===== src/rtl/cpu_pkg.sv =====
// cpu_pkg: shared RV32 front-end constants and types.
// Imported by fetch and decode stages.
package cpu_pkg;

  localparam int XLEN    = 32;
  localparam int INSTR_W = 32;

  localparam logic [6:0] OPC_LUI    = 7'b0110111;
  localparam logic [6:0] OPC_AUIPC  = 7'b0010111;
  localparam logic [6:0] OPC_JAL    = 7'b1101111;
  localparam logic [6:0] OPC_JALR   = 7'b1100111;
  localparam logic [6:0] OPC_BRANCH = 7'b1100011;
  localparam logic [6:0] OPC_LOAD   = 7'b0000011;
  localparam logic [6:0] OPC_STORE  = 7'b0100011;
  localparam logic [6:0] OPC_OP_IMM = 7'b0010011;
  localparam logic [6:0] OPC_OP     = 7'b0110011;
  localparam logic [6:0] OPC_FENCE  = 7'b0001111;

  typedef enum logic [1:0] {
    FS_FETCH = 2'd0,
    FS_WAIT  = 2'd1,
    FS_DROP  = 2'd2
  } fetch_state_e;

  typedef struct packed {
    logic [INSTR_W-1:0] instr;
    logic [XLEN-1:0]    pc;
  } fetch_entry_t;

  function automatic logic [XLEN-1:0] word_align(
    input logic [XLEN-1:0] a
  );
    return a & ~XLEN'(3);
  endfunction

endpackage


===== src/rtl/instruction_fetch_queue_fetch_queue.sv =====
// fetch_queue: circular FIFO holding fetched instructions.
// Flush wins over push/pop; head reads zero when empty.
module fetch_queue #(
  parameter int DEPTH = 4,
  parameter int PTR_W = 2,
  parameter int W     = 64
) (
  input  logic           clock,
  input  logic           reset,
  input  logic           push,
  input  logic [W-1:0]   wdata,
  input  logic           pop,
  input  logic           flush,
  output logic [W-1:0]   rdata,
  output logic [PTR_W:0] count,
  output logic           full,
  output logic           empty
);

  logic [W-1:0]     mem [DEPTH];
  logic [PTR_W-1:0] head;
  logic [PTR_W-1:0] tail;
  logic             do_push;
  logic             do_pop;

  assign empty   = (count == '0);
  assign full    = (count == (PTR_W+1)'(DEPTH));
  assign do_pop  = pop && !empty && !flush;
  assign do_push = push && (!full || do_pop) && !flush;
  assign rdata   = empty ? '0 : mem[head];

  always_ff @(posedge clock) begin
    if (do_push) mem[tail] <= wdata;
  end

  always_ff @(posedge clock) begin
    if (!reset) begin
      head  <= '0;
      tail  <= '0;
      count <= '0;
    end else if (flush) begin
      head  <= tail;
      count <= '0;
    end else begin
      if (do_push) tail <= tail + PTR_W'(1);
      if (do_pop)  head <= head + PTR_W'(1);
      count <= count
             + (PTR_W+1)'(do_push)
             - (PTR_W+1)'(do_pop);
    end
  end

endmodule


===== src/rtl/instruction_fetch_queue.sv =====
// instruction_fetch_queue: PC, one-outstanding fetch FSM
// and in-order instruction queue feeding decode.
module instruction_fetch_queue
  import cpu_pkg::*;
#(
  parameter logic [XLEN-1:0] RESET_PC    = 32'h0000_0000,
  parameter int              QUEUE_DEPTH = 4,
  parameter int              PTR_W       = 2
) (
  input  logic               clock,
  input  logic               reset,
  output logic               imem_req_valid,
  input  logic               imem_req_ready,
  output logic [XLEN-1:0]    imem_addr,
  input  logic               imem_resp_valid,
  input  logic [INSTR_W-1:0] imem_resp_data,
  output logic [INSTR_W-1:0] instr,
  output logic [XLEN-1:0]    instr_pc,
  output logic               available,
  input  logic               decode_take,
  input  logic               redirect_valid,
  input  logic [XLEN-1:0]    redirect_pc,
  output logic [PTR_W:0]     queue_count
);

  fetch_state_e     state;
  fetch_state_e     state_n;
  logic [XLEN-1:0]  pc;
  logic [XLEN-1:0]  req_pc;
  logic             outstanding;
  logic             armed;
  logic             accept;
  logic             push;
  logic             pop;
  logic             full;
  logic             empty;
  logic [PTR_W+1:0] occ;
  fetch_entry_t     head_q;
  fetch_entry_t     push_q;

  assign occ = {1'b0, queue_count}
             + (PTR_W+2)'(outstanding);

  // armed keeps the request line low for one cycle after reset
  assign imem_req_valid = (state == FS_FETCH)
                        && armed
                        && !redirect_valid
                        && !full
                        && (occ < (PTR_W+2)'(QUEUE_DEPTH));

  assign accept    = imem_req_valid && imem_req_ready;
  assign imem_addr = pc;
  assign pop       = decode_take && !empty;
  assign available = !empty;
  assign instr     = head_q.instr;
  assign instr_pc  = head_q.pc;

  always_comb begin
    push_q       = '0;
    push_q.instr = imem_resp_data;
    push_q.pc    = req_pc;
  end

  always_comb begin
    state_n = state;
    push    = 1'b0;
    unique case (state)
      FS_FETCH: begin
        if (accept) state_n = FS_WAIT;
      end
      FS_WAIT: begin
        if (imem_resp_valid) begin
          push    = 1'b1;
          state_n = FS_FETCH;
        end
      end
      FS_DROP: begin
        if (imem_resp_valid) state_n = FS_FETCH;
      end
      default: state_n = FS_FETCH;
    endcase
    // a response landing with the redirect retires the request
    if (redirect_valid) begin
      if (outstanding && !imem_resp_valid)
        state_n = FS_DROP;
      else
        state_n = FS_FETCH;
    end
  end

  always_ff @(posedge clock) begin
    if (!reset) begin
      state       <= FS_FETCH;
      pc          <= RESET_PC;
      req_pc      <= RESET_PC;
      outstanding <= 1'b0;
      armed       <= 1'b0;
    end else begin
      state       <= state_n;
      armed       <= 1'b1;
      outstanding <= (state_n != FS_FETCH);
      if (accept) req_pc <= pc;
      if (redirect_valid)
        pc <= word_align(redirect_pc);
      else if (accept)
        pc <= pc + XLEN'(4);
    end
  end

  fetch_queue #(
    .DEPTH (QUEUE_DEPTH),
    .PTR_W (PTR_W),
    .W     ($bits(fetch_entry_t))
  ) u_queue (
    .clock (clock),
    .reset (reset),
    .push  (push),
    .wdata (push_q),
    .pop   (pop),
    .flush (redirect_valid),
    .rdata (head_q),
    .count (queue_count),
    .full  (full),
    .empty (empty)
  );

endmodule

===== config.mk =====
export PLATFORM = asap7
export DESIGN_NAME = instruction_fetch_queue
export DESIGN_NICKNAME = d
export VERILOG_FILES = /design/src/rtl/cpu_pkg.sv /design/src/rtl/instruction_fetch_queue_fetch_queue.sv /design/src/rtl/instruction_fetch_queue.sv
export SDC_FILE = /design/constraint.sdc
export NUM_CORES = 1
export LEC_CHECK = 0
export BUFFER_PORTS_ARGS = -buffer_cell BUFx4_ASAP7_75t_R
export CORE_MARGIN = 0.75
export CORE_UTILIZATION = 45
export CORNER = TC
export CTS_CLUSTER_SIZE = 25
export DETAILED_ROUTE_END_ITERATION = 8
export GPL_TIMING_DRIVEN = 0
export PLACE_DENSITY = 0.68
export SETUP_SLACK_MARGIN = 40.0
export SLEW_MARGIN = 20
export SYNTH_ARGS = -nofsm -noshare
export SYNTH_HDL_FRONTEND = slang
export SYNTH_SLANG_ARGS = --single-unit

===== constraint.sdc =====
# times in ps, capacitances in fF
create_clock -name clock -period 260 [get_ports clock]
set_input_delay 13 -clock clock [delete_from_list [all_inputs] [get_ports clock]]
set_output_delay 13 -clock clock [all_outputs]
set_load 0.5 [all_outputs]

==> results of run 1 <==
flip-flops by register name, indices dropped and copies added (netlist names), 2 cells and up, named ones only:
| register | flops |
|---|---|
| imem_addr | 30 |
| u_queue.tail | 2 |
| u_queue.mem | 248 |
| u_queue.head | 2 |
| req_pc | 30 |
| state | 2 |
| u_queue.count | 3 |
layout make-up:
| cell class | count | area share |
|---|---|---|
| inverters | 184 | 0.0267 |
| tie cells | 4 | 0.000567 |
| well taps | 162 | 0.0153 |
| plain buffers | 135 | 0.0767 |
| multi-input cells | 1094 | 0.386 |
| clock buffers | 28 | 0.0253 |
| flip-flops and latches | 321 | 0.303 |
| clock inverters | 4 | 0.00109 |
| repair buffers | 468 | 0.165 |
per-layer routing:
metal / up-vias / routed length (um)
M7: - / 0
M6: 0 / 0
M5: 0 / 88
M4: 92 / 546
M3: 1073 / 3040
M2: 9682 / 2260
M1: 6802 / -
cells in the final DEF (no fill, tap or decap), drive strengths merged:
master	n
DFFHQN	321
AOI211	7
BUF	631
AND3	26
XNOR2	1
OAI21	4
OA21	159
AO221	1
OA211	154
OR3	16
OA222	1
AND5	5
XOR2	1
AO32	14
AOI22	1
AO22	11
AO21	142
OA31	7
AND2	131
AND4	15
OR4	21
NAND2	220
OR2	4
AOI21	62
NOR3	3
INV	188
OR5	6
AO31	1
TIELO	4
NOR2	81
synth_stat cells (2+ instances only):
cell type | n | share of area
DFFHQNx1 | 321 | 0.42
NAND2x1 | 219 | 0.087
INVx1 | 182 | 0.036
OA21x2 | 159 | 0.073
OA211x2 | 154 | 0.081
AO21x1 | 142 | 0.056
AND2x2 | 130 | 0.051
BUFx2 | 116 | 0.038
NOR2x1 | 81 | 0.032
AOI21x1 | 62 | 0.033
AND3x1 | 26 | 0.010
OR4x1 | 20 | 0.0092
OR3x1 | 16 | 0.0063
AND4x1 | 14 | 0.0065
AO32x1 | 14 | 0.0074
BUFx3 | 12 | 0.0048
AO22x1 | 11 | 0.0065
AOI211x1 | 7 | 0.0055
OA31x2 | 7 | 0.0069
BUFx6f | 6 | 0.0040
AND5x1 | 5 | 0.0026
OAI21x1 | 4 | 0.0021
OR2x2 | 4 | 0.0016
OR5x1 | 4 | 0.0021
NOR3x1 | 3 | 0.0022
OR5x2 | 2 | 0.0012
logic make-up (layout without fill, tap and decap cells):
group           after synthesis  count (layout)
compound gates              564             564
simple gates                528             528
flops                       321             321
buf+inv                     319             819
xor+xnor                      2               2
other cells                   1               4
worst max path at each step:
stage                                 endpoint  slack, ps                         from  cells past startpoint
floorplan           imem_addr[23]$_SDFFE_PN0P_        -30  u_queue.count[1]$_SDFF_PP0_                      8
global placement     imem_addr[9]$_SDFFE_PN0P_        -52  u_queue.count[1]$_SDFF_PP0_                      8
detailed placement   imem_addr[9]$_SDFFE_PN0P_        -53  u_queue.count[1]$_SDFF_PP0_                      8
CTS                                instr_pc[3]        -71                    flip-flop                      7
global route                      instr_pc[17]        -79                    flip-flop                      7
finish                                instr[0]        -70                    flip-flop                      7
worst max-delay path: cells and delay by family, from the launching register on:
family	cells	cell delay, ps
simple gates	1	9
compound gates	2	61
buf+inv	4	99
flops	1	55
what timing repair did:
| action | CTS | global route |
|---|---|---|
| gates resized for setup | 272 | 157 |
| setup buffers | 54 | 32 |
| hold buffers | 168 | 0 |
| hold endpoints to repair | 163 | 0 |
| endpoints found under the setup margin | 412 | 414 |
| gates cloned | 24 | 26 |
| pin swaps | 55 | 87 |
power groups by stage:
stage	Clock, mW	Sequential (mW)	Combinational (mW)
2_1_floorplan	0	1.73	0.283
3_3_place_gp	0	1.74	0.360
3_5_place_dp	0	1.74	0.363
4_1_cts	1.17	1.69	0.434
5_1_grt	1.21	1.70	0.466
6_report	1.17	1.69	0.448
==> flow_summary.toml, run 1 <==
[setup_path]
r2r_cells = 10
r2r_start = "u_queue.count[1]$_SDFF_PP0_"
crit_path_end_kind = "primary output"
worstPathArrival_ps = 317
worst_setup_path_start_kind = "flip-flop"
cp_slowest_cell = "DFFHQNx1"
crit_top_cell = "BUFx12f"
criticalPathCategory = "flip-flop to primary output"
rrSetupSlack_ps = -57
slowest_delay_ps = 55
worstPathRequired_ps = 247
cp_max_fo = 10
reg2reg_to = "u_queue.mem[2][45]$_DFFE_PP_"
worstPathCellList = "BUFx6f > BUFx12f > BUFx12f > NAND2x1 > OA211x2 > OA21x2 > BUFx4"

[worst_hold_path]
holdPathEnd = "u_queue.count[1]$_SDFF_PP0_"
whs_path_depth = 4
hp-start = "redirect_valid"
hp-class = "input pin to flip-flop"

[routing]
drt_first_pass_iters = 4
via_count = 17600
vias_per_cell = 7.35
ant_nets = 0
drtIter0Drc = 332
routedWlPerCell_um = 2.47
postRouteWirelength_um = 5940
drc_errors = 0

[synth]
syn-cell-area_sq_um = 221
synth-xor-area-share = 0.00145
yosysWarnings = 1
yosysSeqAreaShare = 0.424
synthAdderAreaFrac = 0
synth-seq-cells = 321
yosysUniqueCellTypes = 40
synthArstFlopShare = 0
ys.flop_type = "DFFHQNx1"
synth_comb_area_leader = "compound AO/OA/AOI/OAI gates"
synth_compound_area_frac = 0.276
syn_avg_cell_area_sq_um = 0.127
synth_simple_gate_area_frac = 0.215
synthCells = 1735

[grt]
m4_usage = 0.0236
overflow = 0
grtUsagem3 = 0.260
use_m2 = 0.284
busiest_layer = "M2"
grt_usage = 0.120
grt_pass1_vias = 16000
grt_pass1_wl_um = 8640
grt_max_degree = 24

[finish]
layout.nets = 2297
layoutNonFillerInstCount = 2400
seq_area_sq_um = 93.6
antennaDiodeCount = 0
post-route-cell-area_sq_um = 309
drive_above_1_share = 0.533
multi_input_area_sq_um = 119
syn_to_final_growth_pct = 39.7
fillers = 2308
fin_util = 0.637

[placed_design]
dp.final_hpwl_um = 3820
post_dp_cell_area_sq_um = 257
io_buffers = 164
dp_cells = 2064
place_congestion = 0.563
pre_cts_slack_ps = -52.7

[sta]
skew_ps = 8.76
worst_hold_slack_ps = 5.20
report.final.slew_viol_count = 0
finalSetupViolations = 377
fin_crit_sh = 1.27
setup_slack_ps = -70.5
rsz0062_at_grt = "true"
relSlewSlack = 0.739
fin_setup_tns_ps = -17646
tightest_slew_ps = 83.5
fmax_ghz = 3.03
layout_min_cycle_time_ps = 330
finalHoldViolCount = 0

[clocking]
htreeDepth = 1
clk_latency_ps = 89
cts.sinks = 321
clockBufferDepth = 3
path_clk_slew_ps = 18
cts_tree = "done"
cts_root_buffer = "BUFx8"
numCtsBuffers = 19

[floorplanning]
dieWidth_um = 23.7
core_sq_um = 484
rows = 81
die_h_um = 23.7
die-area_sq_um = 559
io_pins = 171
initial_utilization = 0.456

[outcome]
violations = "negative setup slack"
status = "complete, but fails checks"

[pwr]
internal-power_mw = 2.53
combPwrFrac = 0.135
p_sw_frac = 0.237
ir_drop_mv = 5.05
p_switching_mw = 0.785
leakagePower_nw = 404
power_frac_clock = 0.354
power_density_nw_per_um2 = 10700
p_total_mw = 3.32
p_seq_frac = 0.511

[flow_run]
max_cap_viol_count = 0
Power figures use the tool's default switching activity.
==> inputs of run 2 (changes only) <==
Settings changed: CELL_PAD_IN_SITES_DETAIL_PLACEMENT from default to 0, CELL_PAD_IN_SITES_GLOBAL_PLACEMENT from default to 1, CORE_UTILIZATION 45 to 43, PLACE_DENSITY 0.68 to 0.85.
==> run 2 against run 1 <==
  * The flow still finishes with violations (negative setup slack)
  * Critical path depth unchanged
  * Sequential power hardly changed
  * Clock-buffer cell count down 2
  * First-iteration DRC count is 11% higher
  * Die area grew 4.4%
  * Largest cell class unchanged
  * Highest routed layer unchanged
==> flow_summary.toml, run 2 (synthesis gave the netlist of run 1 again) <==
[routing]
drc_errors = 0
via_count = 17600
routedWlPerCell_um = 2.48
drt_first_pass_iters = 4
vias_per_cell = 7.35
ant_nets = 0
drtIter0Drc = 367
postRouteWirelength_um = 5920

[sta]
relSlewSlack = 0.714
tightest_slew_ps = 91.6
fin_setup_tns_ps = -23163
setup_slack_ps = -78.7
skew_ps = 7.07
layout_min_cycle_time_ps = 339
rsz0062_at_grt = "true"
fin_crit_sh = 1.30
finalHoldViolCount = 0
report.final.slew_viol_count = 0
fmax_ghz = 2.95
finalSetupViolations = 381

[floorplanning]
die-area_sq_um = 584
dieWidth_um = 24.2
core_sq_um = 507
die_h_um = 24.2
initial_utilization = 0.436
rows = 83
io_pins = 171

[finish]
drive_above_1_share = 0.533
post-route-cell-area_sq_um = 306
top_register = "u_queue.mem"
syn_to_final_growth_pct = 38.8
layout_commonest_cell = "DFFHQNx1"
largest_reg_flops = 248
layout_common_cells = "320 x DFFHQNx1, 190 x BUFx2, 183 x NAND2x1, 178 x INVx1, 159 x OA21x2"
antennaDiodeCount = 0
layout.nets = 2283
layoutNonFillerInstCount = 2389

[placed_design]
pre_cts_slack_ps = -51.3
place_congestion = 0.539
dp.final_hpwl_um = 3850
dp_cells = 2068
io_buffers = 164
post_dp_cell_area_sq_um = 257

[grt]
grt_usage = 0.114
overflow = 0
grt_pass1_vias = 15900
grt_pass1_wl_um = 8570
grt_max_degree = 25
m4_usage = 0.0226
busiest_layer = "M2"
grtUsagem3 = 0.246
use_m2 = 0.268

[flow_run]
max_cap_viol_count = 0

[clocking]
clk_latency_ps = 89
cts_root_buffer = "BUFx8"
cts.sinks = 321
numCtsBuffers = 19
cts_tree = "done"
path_clk_slew_ps = 17
htreeDepth = 1
clockBufferDepth = 3

[setup_path]
worst_setup_path_start_kind = "flip-flop"
worstPathArrival_ps = 326
criticalPathCategory = "flip-flop to primary output"
worstPathRequired_ps = 247
crit_path_end_kind = "primary output"
cp_max_fo = 7

[pwr]
power_density_nw_per_um2 = 10600
ir_drop_mv = 6.31
p_total_mw = 3.26
leakagePower_nw = 399

[outcome]
violations = "negative setup slack"
status = "complete, but fails checks"

[worst_hold_path]
hp-class = "input pin to flip-flop"
[run 2: layer usage]
layer | part of all wire | wire length (um)
M4 | 0.097 | 574
M2 | 0.38 | 2240
M3 | 0.51 | 3000
M6 | 0 | 0
M7 | 0 | 0
M5 | 0.016 | 95
[run 2: what timing repair did]
action                                  in CTS  in global routing
pin swaps                                   23                 52
hold buffers                               169                  0
hold endpoints to repair                   164                  0
setup buffers                               43                 24
cloned                                      19                 35
endpoints found under the setup margin     410                415
gates resized for setup                    214                199
[run 2: layout make-up]
class	count	area (sq um)
Clock inverter	5	0.642
Fill cell	2317	201
Tie cell	4	0.175
Sequential cell	321	93.6
Inverter	184	8.22
Tap cell	166	4.84
Timing Repair Buffer	454	48.1
Clock buffer	26	7.25
Multi-Input combinational cell	1094	119
Buffer	135	24.1
[run 2: worst paths after layout]
kind | from | end | slack (ps) | cells after the start
max | flip-flop | instr[1] | -79 | 7
min | redirect_pc[10] | imem_addr[10]$_SDFFE_PN0P_ | 5 | 6
max reg2reg | u_queue.count[1]$_SDFF_PP0_ | u_queue.mem[2][48]$_DFFE_PP_ | -73 | 12
min reg2reg | u_queue.mem[1][12]$_DFFE_PP_ | u_queue.mem[1][12]$_DFFE_PP_ | 54 | 1
[run 2: through the flow]
| stage | hold WS (ps) | utilization |
|---|---|---|
| floorplan | 2.39 | - |
| global placement | 26.6 | 0.507 |
| detailed placement | 26.7 | 0.507 |
| CTS | 1.52 | 0.575 |
| global route | 2.93 | 0.604 |
| finish | 5.40 | 0.604 |
[run 2: power by group]
group	total, mW	switching, mW	internal [mW]
clock	1.13	0.531	0.598
combinational	0.439	0.154	0.285
sequential	1.69	0.0954	1.60
total	3.26	0.779	2.48
[run 2: critical path: stages, from the launching register on]
cell	delay, ps
DFFHQNx1	59
BUFx6f	29
BUFx6f	27
BUFx6f	23
NAND2x1	8
OA211x2	35
OA21x2	25
BUFx4	25
